**config.mk**
```make
export PLATFORM = ihp-sg13g2
export DESIGN_NAME = axis_snoop_rr_arbiter_flat
export DESIGN_NICKNAME = d
export VERILOG_FILES = /design/src/rtl/axis_snoop_rr_arbiter_if.sv /design/src/rtl/axis_snoop_rr_arbiter.sv /design/src/flat_wrapper.sv
export SDC_FILE = /design/constraint.sdc
export NUM_CORES = 1
export LEC_CHECK = 0
export ABC_AREA = 1
export BUFFER_PORTS_ARGS = -buffer_cell sg13g2_buf_2
export CAP_MARGIN = 10
export CORE_MARGIN = 22
export CORE_UTILIZATION = 25
export CTS_CLUSTER_SIZE = 8
export DETAILED_ROUTE_END_ITERATION = 16
export HOLD_SLACK_MARGIN = 0.02
export PLACE_DENSITY = 0.54
export SLEW_MARGIN = 30
export SYNTH_ARGS = -nofsm -noshare
export SYNTH_HDL_FRONTEND = slang
export SYNTH_SLANG_ARGS = --single-unit
```
**constraint.sdc**
```tcl
create_clock -name axis_aclk -period 1.6 [get_ports axis_aclk]
set_input_delay 0.16 -clock axis_aclk [delete_from_list [all_inputs] [get_ports axis_aclk]]
set_output_delay 0.16 -clock axis_aclk [all_outputs]
set_load 0.1 [all_outputs]
```
**src/rtl/axis_snoop_rr_arbiter_if.sv**
```systemverilog
// AXI-Stream bundle for the snoop arbiter: four snoop inputs and one merged output.
// master = arbiter side, slave = surrounding FIFOs and sink.
interface axis_snoop_rr_arbiter_if #(
    parameter int PORT_WIDTH = 8
);
    logic [3:0]              s_axis_tvalid;
    logic [4*PORT_WIDTH-1:0] s_axis_tdata;
    logic [3:0]              s_axis_tlast;
    logic [3:0]              s_axis_tready;
    logic                    m_axis_tready;
    logic [PORT_WIDTH-1:0]   m_axis_tdata;
    logic                    m_axis_tlast;
    logic                    m_axis_tvalid;

    modport master (
        input  s_axis_tvalid, s_axis_tdata, s_axis_tlast, m_axis_tready,
        output s_axis_tready, m_axis_tdata, m_axis_tlast, m_axis_tvalid
    );

    modport slave (
        output s_axis_tvalid, s_axis_tdata, s_axis_tlast, m_axis_tready,
        input  s_axis_tready, m_axis_tdata, m_axis_tlast, m_axis_tvalid
    );
endinterface

```
**src/rtl/axis_snoop_rr_arbiter.sv**
```systemverilog
// Round-robin merge of up to four snoop streams into one debug stream.
// Grant is held for a whole packet; an optional header beat tags channel and sequence.
module axis_snoop_rr_arbiter #(
    parameter int NUM_INTERFACES = 4,
    parameter int PORT_WIDTH     = 8,
    parameter int HEADER_EN      = 1
) (
    input  logic                          axis_aclk,
    input  logic                          axis_aresetn,
    axis_snoop_rr_arbiter_if.master       axis,
    output logic                          busy,
    output logic [1:0]                    cur_channel
);
    typedef enum logic [1:0] {IDLE, HEADER, DATA} state_t;

    state_t                       state, state_nxt;
    logic [1:0]                   grant, last_grant, pick;
    logic                         found, eop;
    logic [3:0]                   act_mask, req;
    logic [3:0][5:0]              seq;
    logic [3:0][PORT_WIDTH-1:0]   s_data;
    logic [PORT_WIDTH-1:0]        hdr;

    for (genvar i = 0; i < 4; i++) begin : g_act
        assign act_mask[i] = (i < NUM_INTERFACES);
    end

    assign req    = axis.s_axis_tvalid & act_mask;
    assign s_data = axis.s_axis_tdata;

    // Search starts just after the previous winner, wrapping over the active channels only.
    always_comb begin
        int idx;
        idx   = 0;
        pick  = last_grant;
        found = 1'b0;
        for (int k = 1; k <= 4; k++) begin
            if (k <= NUM_INTERFACES) begin
                idx = (int'(last_grant) + k) % NUM_INTERFACES;
                if (!found && req[2'(idx)]) begin
                    found = 1'b1;
                    pick  = 2'(idx);
                end
            end
        end
    end

    always_comb begin
        hdr      = '0;
        hdr[7:0] = {seq[grant], grant};
    end

    assign eop = (state == DATA) && axis.s_axis_tvalid[grant] &&
                 axis.m_axis_tready && axis.s_axis_tlast[grant];

    always_comb begin
        state_nxt          = state;
        axis.m_axis_tvalid = 1'b0;
        axis.m_axis_tlast  = 1'b0;
        axis.m_axis_tdata  = '0;
        axis.s_axis_tready = '0;
        case (state)
            IDLE: begin
                if (found) state_nxt = (HEADER_EN != 0) ? HEADER : DATA;
            end
            HEADER: begin
                axis.m_axis_tvalid = 1'b1;
                axis.m_axis_tdata  = hdr;
                if (axis.m_axis_tready) state_nxt = DATA;
            end
            DATA: begin
                axis.m_axis_tvalid        = axis.s_axis_tvalid[grant];
                axis.m_axis_tdata         = s_data[grant];
                axis.m_axis_tlast         = axis.s_axis_tlast[grant];
                axis.s_axis_tready[grant] = axis.m_axis_tready;
                if (eop) state_nxt = IDLE;
            end
            default: state_nxt = IDLE;
        endcase
    end

    always_ff @(posedge axis_aclk or negedge axis_aresetn) begin
        if (!axis_aresetn) begin
            state      <= IDLE;
            grant      <= 2'd0;
            last_grant <= 2'(NUM_INTERFACES - 1);
            seq        <= '0;
        end else begin
            state <= state_nxt;
            if (state == IDLE && found) grant <= pick;
            if (eop) begin
                seq[grant] <= seq[grant] + 6'd1;
                last_grant <= grant;
            end
        end
    end

    assign busy        = (state != IDLE);
    assign cur_channel = grant;
endmodule

```
**src/flat_wrapper.sv**
```systemverilog
// flat-port wrapper written by rule: the top's interface ports become plain ports
module axis_snoop_rr_arbiter_flat 
#(
    parameter int NUM_INTERFACES = 4,
    parameter int PORT_WIDTH     = 8,
    parameter int HEADER_EN      = 1
)
  (axis_aclk, axis_aresetn, busy, cur_channel, axis_s_axis_tvalid, axis_s_axis_tdata, axis_s_axis_tlast, axis_m_axis_tready, axis_s_axis_tready, axis_m_axis_tdata, axis_m_axis_tlast, axis_m_axis_tvalid);
  axis_snoop_rr_arbiter_if #(.PORT_WIDTH(PORT_WIDTH)) axis_i ();
  input  logic axis_aclk;
  input  logic axis_aresetn;
  output logic busy;
  output logic [1:0] cur_channel;
  input wire logic [$bits(axis_i.s_axis_tvalid)-1:0] axis_s_axis_tvalid;
  input wire logic [$bits(axis_i.s_axis_tdata)-1:0] axis_s_axis_tdata;
  input wire logic [$bits(axis_i.s_axis_tlast)-1:0] axis_s_axis_tlast;
  input wire logic [$bits(axis_i.m_axis_tready)-1:0] axis_m_axis_tready;
  output wire logic [$bits(axis_i.s_axis_tready)-1:0] axis_s_axis_tready;
  output wire logic [$bits(axis_i.m_axis_tdata)-1:0] axis_m_axis_tdata;
  output wire logic [$bits(axis_i.m_axis_tlast)-1:0] axis_m_axis_tlast;
  output wire logic [$bits(axis_i.m_axis_tvalid)-1:0] axis_m_axis_tvalid;
  assign axis_i.s_axis_tvalid = axis_s_axis_tvalid;
  assign axis_i.s_axis_tdata = axis_s_axis_tdata;
  assign axis_i.s_axis_tlast = axis_s_axis_tlast;
  assign axis_i.m_axis_tready = axis_m_axis_tready;
  assign axis_s_axis_tready = axis_i.s_axis_tready;
  assign axis_m_axis_tdata = axis_i.m_axis_tdata;
  assign axis_m_axis_tlast = axis_i.m_axis_tlast;
  assign axis_m_axis_tvalid = axis_i.m_axis_tvalid;
  axis_snoop_rr_arbiter #(.NUM_INTERFACES(NUM_INTERFACES), .PORT_WIDTH(PORT_WIDTH), .HEADER_EN(HEADER_EN)) u_core (.axis_aclk(axis_aclk), .axis_aresetn(axis_aresetn), .axis(axis_i), .busy(busy), .cur_channel(cur_channel));
endmodule
```
**ihp-sg13g2_excerpts/config.mk**
```make
# Some lines of ihp-sg13g2/config.mk
# The design's config.mk overrides what is set with ?=.
export DONT_USE_CELLS += \
sg13g2_lgcp_1 \
sg13g2_sighold \
sg13g2_slgcp_1 \
sg13g2_dfrbp_2
export MIN_ROUTING_LAYER    ?= Metal2
export MAX_ROUTING_LAYER    ?= Metal5
```
**ihp-sg13g2_excerpts/tech.lef**
```lef
# Some lines of ihp-sg13g2/lef/sg13g2_tech.lef
LAYER Metal2
  TYPE ROUTING ;
  DIRECTION VERTICAL ;
  PITCH 0.48 ;
  WIDTH 0.20 ;
END Metal2
LAYER Metal3
  TYPE ROUTING ;
  DIRECTION HORIZONTAL ;
  PITCH 0.42 ;
  WIDTH 0.20 ;
END Metal3
LAYER Metal4
  TYPE ROUTING ;
  DIRECTION VERTICAL ;
  PITCH 0.48 ;
  WIDTH 0.20 ;
END Metal4
LAYER Metal5
  TYPE ROUTING ;
  DIRECTION HORIZONTAL ;
  PITCH 0.42 ;
  WIDTH 0.20 ;
END Metal5
# Some lines of ihp-sg13g2/lef/sg13g2_stdcell.lef
SITE CoreSite
  CLASS CORE ;
  SIZE 0.48 BY 3.78 ;
END CoreSite
```
**ihp-sg13g2_excerpts/setRC.tcl**
```tcl
# Some lines of ihp-sg13g2/setRC.tcl
# Resistance in kohm and capacitance in pF, per um of wire. Final timing uses extracted values instead.
set_layer_rc -layer Metal2 -resistance 2.53519E-03 -capacitance 1.69121E-04
set_layer_rc -layer Metal3 -resistance 1.54329E-03 -capacitance 1.82832E-04
set_layer_rc -layer Metal4 -resistance 6.31424E-04 -capacitance 1.66454E-04
set_layer_rc -layer Metal5 -resistance 6.84051E-04 -capacitance 8.57431E-05
set_wire_rc -signal -resistance 2.07259E-03 -capacitance 1.73072E-04
set_wire_rc -clock -resistance 2.48603E-03 -capacitance 1.44812E-04
```
**ihp-sg13g2_excerpts/cells.lib**
```liberty
/* Parts of the Liberty data used for synthesis and timing (excerpt, values as in the source).
   Cells: for some kinds of gate, the type with the most total area after synthesis of run 1. Some
   cells of the worst setup path after synthesis of run 1 are included. Some of that path's arcs
   have their delay table, in full. The other tables are samples, cut to their first index points.
   Other cells, attributes and tables are omitted. */
/* ihp-sg13g2/lib/sg13g2_stdcell_typ_1p20V_25C.lib */
library (sg13g2_stdcell_typ_1p20V_25C) {
  delay_model : table_lookup;
  capacitive_load_unit (1,pf);
  leakage_power_unit : "1pW";
  time_unit : "1ns";
  voltage_unit : "1V";
  input_threshold_pct_fall : 50;
  input_threshold_pct_rise : 50;
  nom_temperature : 25;
  nom_voltage : 1.2;
  output_threshold_pct_fall : 50;
  output_threshold_pct_rise : 50;
  slew_lower_threshold_pct_fall : 20;
  slew_lower_threshold_pct_rise : 20;
  slew_upper_threshold_pct_fall : 80;
  slew_upper_threshold_pct_rise : 80;
  operating_conditions (sg13g2_stdcell_typ_1p20V_25C) {
    process : 1;
    temperature : 25;
    voltage : 1.2;
  }
  power_lut_template (POWER_7x7ds1) {
    variable_1 : input_transition_time;
    variable_2 : total_output_net_capacitance;
  }
  lu_table_template (TIMING_DELAY_7x7ds1) {
    variable_1 : input_net_transition;
    variable_2 : total_output_net_capacitance;
  }
  power_lut_template (passive_POWER_7x1ds1) {
    variable_1 : input_transition_time;
  }
  cell (sg13g2_buf_2) {
    area : 9.072;
    pin (X) {
      direction : "output";
      function : "A";
      timing () {
        related_pin : "A";
        timing_sense : positive_unate;
        timing_type : combinational;
        cell_rise (TIMING_DELAY_7x7ds1) {
          index_1 ("0.0186, 0.0966, 0.174, 0.3294, 0.6408, 1.263, 2.5074");
          index_2 ("0.001, 0.0468, 0.078, 0.1296, 0.216, 0.36, 0.6");
          values ( \
            "0.0560683, 0.126202, 0.169967, 0.241918, 0.362315, 0.562233, 0.895548", \
            "0.0935084, 0.164723, 0.20844, 0.280341, 0.400506, 0.601202, 0.934418", \
            "0.117733, 0.190429, 0.234213, 0.306203, 0.42641, 0.626761, 0.960431", \
            "0.152792, 0.229717, 0.272788, 0.344359, 0.46425, 0.664215, 0.997503", \
            "0.200937, 0.287749, 0.330368, 0.401223, 0.520785, 0.719891, 1.05289", \
            "0.26609, 0.368462, 0.411913, 0.48229, 0.601108, 0.800279, 1.13212", \
            "0.354724, 0.48041, 0.528316, 0.600564, 0.719995, 0.917843, 1.24889" \
          );
        }
      }
    }
    pin (A) {
      direction : "input";
      capacitance : 0.00261926;
    }
  }
  cell (sg13g2_dfrbpq_1) {
    area : 48.9888;
    cell_leakage_power : 510.516;
    pin (Q) {
      direction : "output";
      function : "IQ";
    }
    pin (CLK) {
      direction : "input";
      capacitance : 0.00276968;
      internal_power () {
        rise_power (passive_POWER_7x1ds1) {
          index_1 ("0.0186, 0.0966");
          values ( \
            "0.0110468, 0.0106605" \
          );
        }
      }
    }
    pin (D) {
      direction : "input";
      capacitance : 0.00141962;
    }
    pin (RESET_B) {
      direction : "input";
      capacitance : 0.00508666;
    }
    ff (IQ,IQN) {
      clear : "RESET_B'";
      clocked_on : "CLK";
      next_state : "D";
    }
  }
  cell (sg13g2_inv_4) {
    area : 10.8864;
    pin (Y) {
      direction : "output";
      function : "!(A)";
      timing () {
        related_pin : "A";
        timing_sense : negative_unate;
        timing_type : combinational;
        cell_fall (TIMING_DELAY_7x7ds1) {
          index_1 ("0.0186, 0.0966, 0.174, 0.3294, 0.6408, 1.263, 2.5074");
          index_2 ("0.001, 0.0936, 0.156, 0.2592, 0.432, 0.72, 1.2");
          values ( \
            "0.0162646, 0.0721143, 0.106943, 0.164463, 0.260761, 0.421334, 0.688736", \
            "0.0319803, 0.117677, 0.155566, 0.214491, 0.310953, 0.471342, 0.73874", \
            "0.0399339, 0.151627, 0.196367, 0.260684, 0.359729, 0.520436, 0.787565", \
            "0.0498548, 0.202455, 0.260076, 0.338028, 0.4494, 0.616963, 0.884761", \
            "0.0632911, 0.277363, 0.355427, 0.458509, 0.59727, 0.791468, 1.07765", \
            "0.0809626, 0.381209, 0.492814, 0.63427, 0.822692, 1.06998, 1.41155", \
            "0.10351, 0.516585, 0.67809, 0.883321, 1.14304, 1.48649, 1.93155" \
          );
        }
      }
    }
    pin (A) {
      direction : "input";
      capacitance : 0.0112211;
    }
  }
  cell (sg13g2_nand2_1) {
    area : 7.2576;
    cell_leakage_power : 81.2456;
    pin (Y) {
      direction : "output";
      function : "!(A*B)";
      internal_power () {
        related_pin : "B";
        rise_power (POWER_7x7ds1) {
          index_1 ("0.0186, 0.0966");
          index_2 ("0.001, 0.0234");
          values ( \
            "0.00191815, 0.00206323", \
            "0.00176814, 0.00192937" \
          );
        }
      }
    }
    pin (A) {
      direction : "input";
      capacitance : 0.00288593;
    }
    pin (B) {
      direction : "input";
      capacitance : 0.00297812;
    }
  }
  cell (sg13g2_nor2_1) {
    area : 7.2576;
    cell_leakage_power : 82.9235;
    pin (Y) {
      direction : "output";
      function : "!(A+B)";
    }
    pin (A) {
      direction : "input";
      capacitance : 0.00304068;
    }
    pin (B) {
      direction : "input";
      capacitance : 0.00291906;
    }
  }
  cell (sg13g2_o21ai_1) {
    area : 9.072;
    cell_leakage_power : 126.64;
    pin (Y) {
      direction : "output";
      function : "!((A1+A2)*B1)";
    }
    pin (A1) {
      direction : "input";
      capacitance : 0.00337155;
    }
    pin (A2) {
      direction : "input";
      capacitance : 0.0033406;
    }
    pin (B1) {
      direction : "input";
      capacitance : 0.00320963;
    }
  }
}
```
== Use of the excerpt's cells after synthesis of run 1 ==
{| class="wikitable"
|+ Instances and area
! cell !! count !! area of all instances (um^2)
|-
| dfrbpq_1 || 30 || 1469.7
|-
| nand2_1 || 46 || 333.8
|-
| o21ai_1 || 31 || 281.2
|-
| nor2_1 || 34 || 246.8
|-
| buf_2 || 5 || 45.4
|-
| inv_4 || 3 || 32.7
|-
| types not in the excerpt (15) || 125 || 1220.4
|-
| all cells || 274 || 3629.9
|}

== Slew, load and delay along the worst setup path after synthesis of run 1 ==
No wires, ideal clock.

* Path kind: flip-flop to output port
* Launch clock arrival: 0.0000 ns

{| class="wikitable"
|+ Arcs
! cell !! arc !! edge in and out !! input slew (ns) !! fanout !! output load (pF) !! arc delay (ns) !! output arrival (ns)
|-
| dfrbpq_1 || CLK->Q || rise->rise || 0.0000 || 3 || 0.1145 || 0.4651 || 0.4651
|-
| buf_8 || A->X || rise->rise || 0.4683 || 10 || 0.0474 || 0.1968 || 0.6620
|-
| inv_4 || A->Y || rise->fall || 0.0545 || 5 || 0.0147 || 0.0338 || 0.6957
|-
| nor2_1 || B->Y || fall->rise || 0.0234 || 2 || 0.0057 || 0.0651 || 0.7608
|-
| buf_2 || A->X || rise->rise || 0.0676 || 10 || 0.0308 || 0.1257 || 0.8865
|-
| a21oi_1 || A2->Y || rise->fall || 0.0739 || 1 || 0.0028 || 0.0724 || 0.9589
|-
| nand2_1 || A->Y || fall->rise || 0.0432 || 2 || 0.0060 || 0.0453 || 1.0042
|-
| inv_1 || A->Y || rise->fall || 0.0394 || 3 || 0.0119 || 0.0539 || 1.0581
|-
| o21ai_1 || A2->Y || fall->rise || 0.0456 || 1 || 0.1000 || 0.7551 || 1.8132
|}

* Arrival time: 1.8132 ns
* Required time: 1.4400 ns
* Setup slack: -0.3732 ns

==> results.sh, run 1 <==
export IMPL_worstPathArrival_ns=1.64
export IMPL_taps=0
export IMPL_die_height_um=165
export IMPL_swShare_pct=42.1
export IMPL_num_antenna_cells=0
export IMPL_power_density_nw_per_um2=967
export IMPL_ir_drop_uv=16300
export IMPL_num_vias=2137
export IMPL_ctsRootBufferMaster="buf_4"
export IMPL_ys_warn_count=1
export IMPL_fmax_mhz=647
export IMPL_clockPowerShare_pct=9.5
export IMPL_fin_skew_ns=0.00408
export IMPL_clockBufferDepth=2
export IMPL_report_power_total_mw=4.77
export IMPL_die_area_um2=27100
export IMPL_drt_pass1_iterations=4
export IMPL_cp_max_fo=8
export IMPL_r2r_start="u_core.cur_channel[0]$_DFFE_PN0P_"
export IMPL_yosysTopAreaCellShare_pct=40.5
export IMPL_synthTopCellsByCount="nand2_1 (46), nor2_1 (34), o21ai_1 (31)"
export IMPL_vias_per_cell=5.73
export IMPL_coreArea_um2=14100
export IMPL_clk_latency_ns=0.23
export IMPL_ant_nets=0
export IMPL_hold_class="in -> reg"
export IMPL_wl_metal2_mm=5.25
export IMPL_cts_made_buffers=9
export IMPL_dp_hpwl_mm=8.01
export IMPL_cts_hold_buf=0
export IMPL_power_frac_seq_pct=32.4
export IMPL_p_leak_nw=599
export IMPL_hold_violations=0
export IMPL_place_ws_ns=0.144
export IMPL_fp_dieW_um=165
export IMPL_syn_nets=317
export IMPL_yosysUniqueCellTypes=21
export IMPL_grt_pass1_wl_mm=14.8
export IMPL_synth_most_common_cell="nand2_1"
export IMPL_end_kind="flip-flop"
export IMPL_grt_overflow_total=0
export IMPL_switchingPower_mw=2.01
export IMPL_cts_tree="done"
export IMPL_clock_sinks=30
export IMPL_postSynthAreaPerCell_um2=13.3
export IMPL_setup_viol=0
export IMPL_wl_metal3_mm=4.57
export IMPL_dpl_instance_area_um2=4640
export IMPL_min_to="u_core.state[0]$_DFFE_PN0P_"
export IMPL_initial_core_util_pct=25.8
export IMPL_num_io_pins=60
export IMPL_hold_path_depth=2
export IMPL_io_buffers=59
export IMPL_startpoint_type="flip-flop"
export IMPL_period_share_pct=96.6
export IMPL_synth_cells=274
export IMPL_synth_compound_area_share_pct=22.2
export IMPL_power_frac_comb_pct=58.1
export IMPL_worst_r2r_setup_slack_ns=0.05
export IMPL_maxCapViolations=0
export IMPL_antenna_found_initial=0
export IMPL_synthSimpleGateAreaFrac_pct=26.0
export IMPL_drt_initial_drc_count=97
export IMPL_syn_cell_area_um2=3630
export IMPL_synth_area_top_cells="dfrbpq_1 (40%), nand2_1 (9.2%), o21ai_1 (7.7%)"
export IMPL_r2r_end="u_core.seq[2]$_DFFE_PN0P_"
export IMPL_drv_slew=0
export IMPL_whs_ns=0.103
export IMPL_synthMuxAreaShare_pct=0
export IMPL_critical_path_class="reg -> reg"
export IMPL_synth_top_area_cell="dfrbpq_1"
export IMPL_ys_flop_type="dfrbpq_1"
export IMPL_status="complete, no violations"
export IMPL_synth_xor_area_share_pct=1.60
export IMPL_synthToLayoutAreaGrowth_pct=36.0
export IMPL_synth_comb_area_leader="simple AND/OR/NAND/NOR gates"
export IMPL_layout_drive_gt1_share_pct=28.2
export IMPL_final_nets=411
export IMPL_worst_slack_ns=0.0548
export IMPL_p_int_mw=2.76
export IMPL_required_ns=1.69
export IMPL_grt_max_degree=9
export IMPL_post_drt_wl_per_cell_um=26.8
export IMPL_place_gp_congestion=0.522
export IMPL_ctsHtreeMaxLevel=3
export IMPL_fin_area_um2=4940
export IMPL_fill_cells=967
export IMPL_rows=31
export IMPL_period_needed_ns=1.55
export IMPL_drc=0
export IMPL_routed_wl_mm=10.0
export IMPL_path_clk_slew_ns=0.04
export IMPL_grt_pass1_vias=2169
export IMPL_relSlewSlack_pct=90.4
export IMPL_drv_fanout=0
export IMPL_grt_setup_unrepaired="yes"
export IMPL_worst_pin_slew_ns=0.241
export IMPL_fin_tns_setup_ns=0
export IMPL_ys_seq_area_share_pct=40.5
export IMPL_grt_use_total_pct=5.08
export IMPL_synth_seq_cells=30
export IMPL_r2r_cells=12
export IMPL_metal4WireLength_um=186
export IMPL_min_delay_start="axis_m_axis_tready"
[state kept, by name (all words and copies together) (netlist names)]
register            count
u_core.cur_channel      2
u_core.seq             24
u_core.state            2
u_core.last_grant       2
[cells by family after synthesis]
family	after synthesis
XOR/XNOR	4
buffers and inverters	41
flip-flops	30
AND/OR/NAND/NOR	117
AO/OA/AOI/OAI	82
[worst max-delay path by stage]
stage,from,to,slack (ns),cells after the start
floorplan,u_core.cur_channel[0]$_DFFE_PN0P_,axis_m_axis_tdata[7],-0.16,7
global placement,u_core.cur_channel[0]$_DFFE_PN0P_,u_core.seq[3]$_DFFE_PN0P_,0.18,9
detailed placement,u_core.cur_channel[0]$_DFFE_PN0P_,u_core.seq[2]$_DFFE_PN0P_,0.14,11
CTS,u_core.cur_channel[0]$_DFFE_PN0P_,axis_m_axis_tdata[7],0.01,8
global route,u_core.cur_channel[0]$_DFFE_PN0P_,u_core.seq[19]$_DFFE_PN0P_,-0.04,12
finish,u_core.cur_channel[0]$_DFFE_PN0P_,u_core.seq[2]$_DFFE_PN0P_,0.05,12
[power groups by stage]
stage | combinational, mW | clock [mW] | sequential, mW
5_1_grt | 2.97 | 0.495 | 1.57
2_1_floorplan | 1.64 | 0 | 1.59
6_report | 2.78 | 0.452 | 1.55
3_3_place_gp | 2.65 | 0 | 1.55
4_1_cts | 2.72 | 0.457 | 1.55
3_5_place_dp | 2.67 | 0 | 1.56
[cell usage in the layout (no fill, tap or decap), types with 8 or more instances in the layout]
master / count
buf_1: 31
a21oi_1: 24
buf_16: 11
dfrbpq_1: 28
a22oi_1: 19
buf_4: 13
buf_2: 50
a21o_1: 8
inv_1: 27
o21ai_1: 31
nor2_1: 32
nand3_1: 12
nand2_2: 10
nand2_1: 42
nor2_2: 11
[per-layer routing]
layer / part of all wire [%] / GRT usage [%] / vias to the layer above
Metal3: 46 / 8.52 / 32
Metal1: - / - / 1127
Metal4: 1.9 / 0 / 0
Metal2: 52 / 12.2 / 978
Metal5: 0 / 0 / -
[per-stage QoR]
step	instances	util [%]
floorplan	274	-
global placement	347	33.0
detailed placement	347	33.0
CTS	363	34.4
global route	373	35.1
finish	373	35.1
[repair_timing]
item,CTS,global route
hold endpoints to repair,0,0
setup buffers,0,10
pin swaps,3,6
resized for setup,6,6
endpoints found under the setup margin,4,6
[final cells by class]
class / instances / area (µm²) / share of cell area, %
Multi-Input combinational cell: 203 / 1830 / 37.1
Timing Repair Buffer: 94 / 1270 / 25.7
Clock inverter: 2 / 10.9 / 0.221
Inverter: 30 / 183 / 3.71
Clock buffer: 14 / 167 / 3.38
Sequential cell: 30 / 1470 / 29.8
[worst max-delay path, cell delays in order, from the launching register on]
cell and delay (ns):
dfrbpq_2 0.23, inv_2 0.09, nor2_2 0.11, buf_1 0.11, nand2_1 0.07, o21ai_1 0.05, nor3_1 0.08, nor2_2 0.07
nand2_2 0.13, nor2_1 0.23, buf_8 0.15, nand2_1 0.05, o21ai_1 0.06
No activity file was read; power rests on OpenSTA's default activity.
==> run 2, diff against run 1 <==
--- a/config.mk
+++ b/config.mk
@@ -7,13 +7,12 @@
 export LEC_CHECK = 0
 export ABC_AREA = 1
 export BUFFER_PORTS_ARGS = -buffer_cell sg13g2_buf_2
-export CAP_MARGIN = 10
 export CORE_MARGIN = 22
-export CORE_UTILIZATION = 25
+export CORE_UTILIZATION = 54
 export CTS_CLUSTER_SIZE = 8
 export DETAILED_ROUTE_END_ITERATION = 16
 export HOLD_SLACK_MARGIN = 0.02
-export PLACE_DENSITY = 0.54
+export PLACE_DENSITY = 0.93
 export SLEW_MARGIN = 30
 export SYNTH_ARGS = -nofsm -noshare
 export SYNTH_HDL_FRONTEND = slang
==> run 2 against run 1 <==
Combinational power decreased by 13%. Via count increased by 3.1%. Global-route usage increased by 2.7 points. Critical path depth decreased by 4. Sequential share of layout area increased by 2.2 points. Wire length decreased by 11%. Critical endpoint is now axis_m_axis_tdata[2].
==> results.sh, run 2 (same netlist as run 1, synthesis figures left out) <==
export IMPL_vias_per_cell=6.07
export IMPL_largest_reg_flops=24
export IMPL_r2r_start="u_core.cur_channel[1]$_DFFE_PN0P_"
export IMPL_cpPeakStageDelay_ns=0.24
export IMPL_final_nets=401
export IMPL_metal4WireLength_um=540
export IMPL_fp_dieW_um=126
export IMPL_required_ns=1.44
export IMPL_ctsHtreeMaxLevel=3
export IMPL_worstPathArrival_ns=1.36
export IMPL_grt_pass1_wl_mm=13.7
export IMPL_place_ws_ns=0.0916
export IMPL_routed_wl_mm=8.95
export IMPL_ctsRootBufferMaster="buf_4"
export IMPL_grt_setup_unrepaired="yes"
export IMPL_critical_path_class="reg -> out"
export IMPL_clockBufferDepth=2
export IMPL_path_clk_slew_ns=0.04
export IMPL_worst_slack_ns=0.0773
export IMPL_fmax_mhz=657
export IMPL_rows=21
export IMPL_wl_metal2_mm=4.94
export IMPL_ant_nets=0
export IMPL_grt_max_degree=9
export IMPL_min_delay_start="axis_m_axis_tready"
export IMPL_cts_tree="done"
export IMPL_path_buf_inv=4
export IMPL_layoutNonFillerInstCount=363
export IMPL_cts_made_buffers=9
export IMPL_num_io_pins=60
export IMPL_worst_pin_slew_ns=0.233
export IMPL_dp_cells=347
export IMPL_taps=0
export IMPL_regMostFlops="u_core.seq"
export IMPL_post_drt_wl_per_cell_um=24.7
export IMPL_grt_overflow_total=0
export IMPL_worstPathCellList="buf_4 -> inv_4 -> nor2_2 -> buf_4 -> a22oi_1 -> a21o_1 -> o21ai_1 -> buf_16"
export IMPL_r2r_end="u_core.seq[5]$_DFFE_PN0P_"
export IMPL_hold_violations=0
export IMPL_place_gp_congestion=0.541
export IMPL_report_power_total_mw=4.42
export IMPL_maxCapViolations=0
export IMPL_relSlewSlack_pct=90.7
export IMPL_grt_pass1_vias=2132
export IMPL_final_cell_mix="buf_2 (54), nand2_1 (42), nor2_1 (32)"
export IMPL_startpoint_type="flip-flop"
export IMPL_drt_pass1_iterations=4
export IMPL_clk_latency_ns=0.22
export IMPL_coreArea_um2=6480
export IMPL_end_kind="output pin"
export IMPL_cp_max_fo=8
export IMPL_setup_viol=0
export IMPL_wl_metal3_mm=3.46
export IMPL_min_to="u_core.state[0]$_DFFE_PN0P_"
export IMPL_dp_hpwl_mm=7.30
export IMPL_period_needed_ns=1.52
export IMPL_hold_class="in -> reg"
export IMPL_drc=0
export IMPL_power_density_nw_per_um2=962
export IMPL_ir_drop_uv=7470
export IMPL_num_antenna_cells=0
export IMPL_die_area_um2=15900
export IMPL_cpMostUsedCell="buf_4"
export IMPL_status="complete, no violations"
export IMPL_num_vias=2203
export IMPL_layout_cells_most_common="buf_2"
export IMPL_hold_path_depth=2
export IMPL_antenna_found_initial=0
export IMPL_cp_slowest_cell="dfrbpq_2"
export IMPL_io_buffers=59
export IMPL_p_leak_nw=156
export IMPL_fin_tns_setup_ns=0
export IMPL_crit_family="buffers and inverters"
export IMPL_layout_drive_gt1_share_pct=28.7
export IMPL_grt_use_total_pct=7.76
export IMPL_period_share_pct=95.2
export IMPL_fin_skew_ns=0.00573
export IMPL_initial_core_util_pct=56.1
export IMPL_cts_setup_buffers=0
export IMPL_synthToLayoutAreaGrowth_pct=26.6
export IMPL_drt_initial_drc_count=165
export IMPL_worst_r2r_setup_slack_ns=0.09
export IMPL_drv_slew=0
export IMPL_drv_fanout=0
export IMPL_clock_sinks=30
export IMPL_r2r_cells=11
export IMPL_die_height_um=126
[run 2: cell types whose count changed in the layout (fill, tap and decap cells not counted)]
cell / delta
buf_2: +4
buf_4: +2
buf_1: -9
buf_16: -8
buf_8: +1
[run 2: report_power, final]
group	total [mW]	switching, mW	internal (mW)
registers	1.56	0.136	1.42
logic	2.43	1.61	0.822
clock network	0.438	0.194	0.244
total	4.42	1.94	2.49
[run 2: per-layer routing]
metal	vias to the layer above	track usage, %	part of all wire [%]
Metal1	1108	-	-
Metal2	995	21.5	55
Metal3	98	10.5	39
Metal4	2	0.596	6.0
Metal5	-	0	0.022
[run 2: per-stage QoR]
stage / hold slack (ns) / utilization (%) / area [µm²]
global route: 0.0976 / 71.0 / 4600
detailed placement: 0.296 / 67.0 / 4340
finish: 0.112 / 71.0 / 4600
global placement: 0.289 / 67.0 / 4340
floorplan: 0.243 / - / 3650
CTS: 0.108 / 70.1 / 4540
[run 2: how the worst max path moves through the flow]
stage	start	to	slack (ns)	cells after the start
floorplan	u_core.cur_channel[0]$_DFFE_PN0P_	axis_m_axis_tdata[7]	-0.16	7
global placement	u_core.cur_channel[1]$_DFFE_PN0P_	axis_m_axis_tdata[4]	0.13	8
detailed placement	u_core.cur_channel[1]$_DFFE_PN0P_	u_core.seq[5]$_DFFE_PN0P_	0.09	11
CTS	u_core.cur_channel[0]$_DFFE_PN0P_	axis_m_axis_tdata[3]	0.008	8
global route	u_core.cur_channel[1]$_DFFE_PN0P_	axis_m_axis_tdata[3]	-0.007	7
finish	u_core.cur_channel[1]$_DFFE_PN0P_	axis_m_axis_tdata[2]	0.08	8
[run 2: final cells by class]
type / count / area (µm²)
Clock buffer: 14 / 167
Clock inverter: 2 / 10.9
Fill cell: 296 / 1880
Inverter: 30 / 183
Multi-Input combinational cell: 203 / 1830
Sequential cell: 30 / 1470
Timing Repair Buffer: 84 / 931
[run 2: repair_timing]
action | in CTS | in global routing
resized for setup | 7 | 11
hold buffers | 0 | 0
pin swaps | 1 | 1
setup endpoints to repair | 8 | 9
==> run 3, diff against run 2 <==
==> constraint.sdc (replaced) <==
create_clock -name axis_aclk -period 1.6 [get_ports axis_aclk]
set_input_delay 0.08 -clock axis_aclk [delete_from_list [all_inputs] [get_ports axis_aclk]]
set_output_delay 0.08 -clock axis_aclk [all_outputs]
set_load 0.1 [all_outputs]
==> run 3 against run 2 <==
Total power shrank 3.4%. Clock skew shrank 0.0014 ns. Final cell count increased by 1.7%. Largest cell class unchanged. Largest power group unchanged.
==> results.sh, run 3 (same netlist as run 1, synthesis figures left out) <==
export IMPL_status="complete, no violations"
export IMPL_rows=21
export IMPL_drv_slew=0
export IMPL_final_cell_mix="buf_2 (59), nand2_1 (44), nor2_1 (31), o21ai_1 (31), dfrbpq_1 (28)"
export IMPL_place_gp_congestion=0.540
export IMPL_layout_drive_gt1_share_pct=28.5
export IMPL_top_layer="Metal5"
export IMPL_die_area_um2=15900
export IMPL_clk_latency_ns=0.22
export IMPL_drt_initial_drc_count=195
export IMPL_ir_drop_uv=10100
export IMPL_period_needed_ns=1.50
export IMPL_grt_pass1_vias=2085
export IMPL_p_leak_nw=154
export IMPL_taps=0
export IMPL_worst_pin_slew_ns=0.221
export IMPL_io_buffers=59
export IMPL_ant_nets=0
export IMPL_drv_fanout=0
export IMPL_initial_core_util_pct=56.1
export IMPL_fmax_mhz=666
export IMPL_grt_max_degree=9
export IMPL_fp_dieW_um=126
export IMPL_routed_wl_mm=9.04
export IMPL_hold_violations=0
export IMPL_ctsHtreeMaxLevel=3
export IMPL_die_height_um=126
export IMPL_final_nets=407
export IMPL_coreArea_um2=6480
export IMPL_antenna_found_initial=0
export IMPL_grt_overflow_total=0
export IMPL_largest_reg_flops=24
export IMPL_setup_viol=0
export IMPL_grt_use_total_pct=7.80
export IMPL_num_vias=2261
export IMPL_fill_cells=314
export IMPL_cts_tree="done"
export IMPL_clock_sinks=30
export IMPL_worstPathArrival_ns=1.58
export IMPL_relSlewSlack_pct=91.2
export IMPL_drc=0
export IMPL_maxCapViolations=0
export IMPL_cp_max_fo=8
export IMPL_end_kind="flip-flop"
export IMPL_layoutNonFillerInstCount=369
export IMPL_num_io_pins=60
export IMPL_vias_per_cell=6.13
export IMPL_num_antenna_cells=0
export IMPL_grt_pass1_wl_mm=13.6
export IMPL_regMostFlops="u_core.seq"
export IMPL_wl_metal2_mm=4.54
export IMPL_metal4WireLength_um=944
export IMPL_fin_skew_ns=0.00432
export IMPL_cts_made_buffers=9
export IMPL_path_clk_slew_ns=0.04
export IMPL_dp_cells=348
export IMPL_layout_cells_most_common="buf_2"
export IMPL_hold_class="in -> async"
export IMPL_wl_metal3_mm=3.53
export IMPL_ctsRootBufferMaster="buf_4"
export IMPL_dpl_instance_area_um2=4210
export IMPL_critical_path_class="reg -> reg"
export IMPL_power_density_nw_per_um2=943
export IMPL_drt_pass1_iterations=4
export IMPL_whs_ns=0.109
export IMPL_fin_area_um2=4530
export IMPL_post_drt_wl_per_cell_um=24.5
export IMPL_startpoint_type="flip-flop"
export IMPL_clockBufferDepth=2
export IMPL_period_share_pct=93.9
export IMPL_dp_hpwl_mm=7.34
export IMPL_synthToLayoutAreaGrowth_pct=24.8
export IMPL_required_ns=1.68
==> run 3: report_power, final <==
part,switching [mW],internal (mW),total (mW)
Sequential,0.135,1.42,1.55
Combinational,1.59,0.695,2.29
Clock,0.186,0.244,0.430
==> run 3: per-stage QoR <==
stage | setup slack (ns) | utilization (%) | setup TNS [ns] | power [mW]
global placement | 0.171 | 65.0 | 0 | 3.62
CTS | 0.00227 | 68.8 | 0 | 4.19
finish | 0.0978 | 70.0 | 0 | 4.27
global route | -0.0156 | 70.0 | -0.0156 | 4.49
floorplan | -0.0814 | - | -0.228 | 3.22
detailed placement | 0.0785 | 65.0 | 0 | 3.68
==> run 3: path summary, 6_finish.rpt <==
kind	cells past startpoint	start	slack, ns	endpoint
worst max-delay path	11	u_core.cur_channel[1]$_DFFE_PN0P_	0.1	u_core.seq[18]$_DFFE_PN0P_
worst min-delay path	1	axis_aresetn	0.11	u_core.last_grant[0]$_DFFE_PN1P_
worst max register to register	11	u_core.cur_channel[1]$_DFFE_PN0P_	0.1	u_core.seq[18]$_DFFE_PN0P_
worst min register to register	2	u_core.seq[11]$_DFFE_PN0P_	0.30	u_core.seq[11]$_DFFE_PN0P_
max in group asynchronous	3	axis_aresetn	1.02	u_core.seq[21]$_DFFE_PN0P_
min in group axis_aclk	2	u_core.seq[11]$_DFFE_PN0P_	0.30	u_core.seq[11]$_DFFE_PN0P_
==> run 3: layer usage <==
layer | global-route usage, % | vias to the layer above
Metal5 | 0 | -
Metal4 | 0.119 | 3
Metal3 | 10.9 | 144
Metal2 | 21.6 | 996
Metal1 | - | 1118
==> run 3: critical path, stage by stage, from the launching register on <==
cell and delay (ns):
dfrbpq_2 0.24, buf_2 0.12, nor2_2 0.08, nand2_1 0.07
o21ai_1 0.06, nor3_1 0.08, nor2_2 0.07, nand2_2 0.11
nor2_1 0.20, buf_2 0.18, nor2_1 0.06, a21oi_1 0.09
==> run 3: final cells by class <==
type / count / area (µm²) / area share, %
timing repair buffer: 90 / 869 / 19.2
inverter: 30 / 183 / 4.04
clock inverter: 2 / 10.9 / 0.240
clock buffer: 14 / 167 / 3.68
sequential: 30 / 1470 / 32.5
multi-input combinational: 203 / 1830 / 40.4
==> run 3: repair_timing <==
| action | 4_1_cts | 5_1_grt |
|---|---|---|
| setup buffers | 0 | 4 |
| setup endpoints to repair | 7 | 18 |
| gates cloned | 0 | 0 |
| pin swaps | 0 | 2 |
| hold buffers | 1 | 0 |
| endpoints found under the hold margin | 1 | 0 |
| gates resized for setup | 11 | 9 |
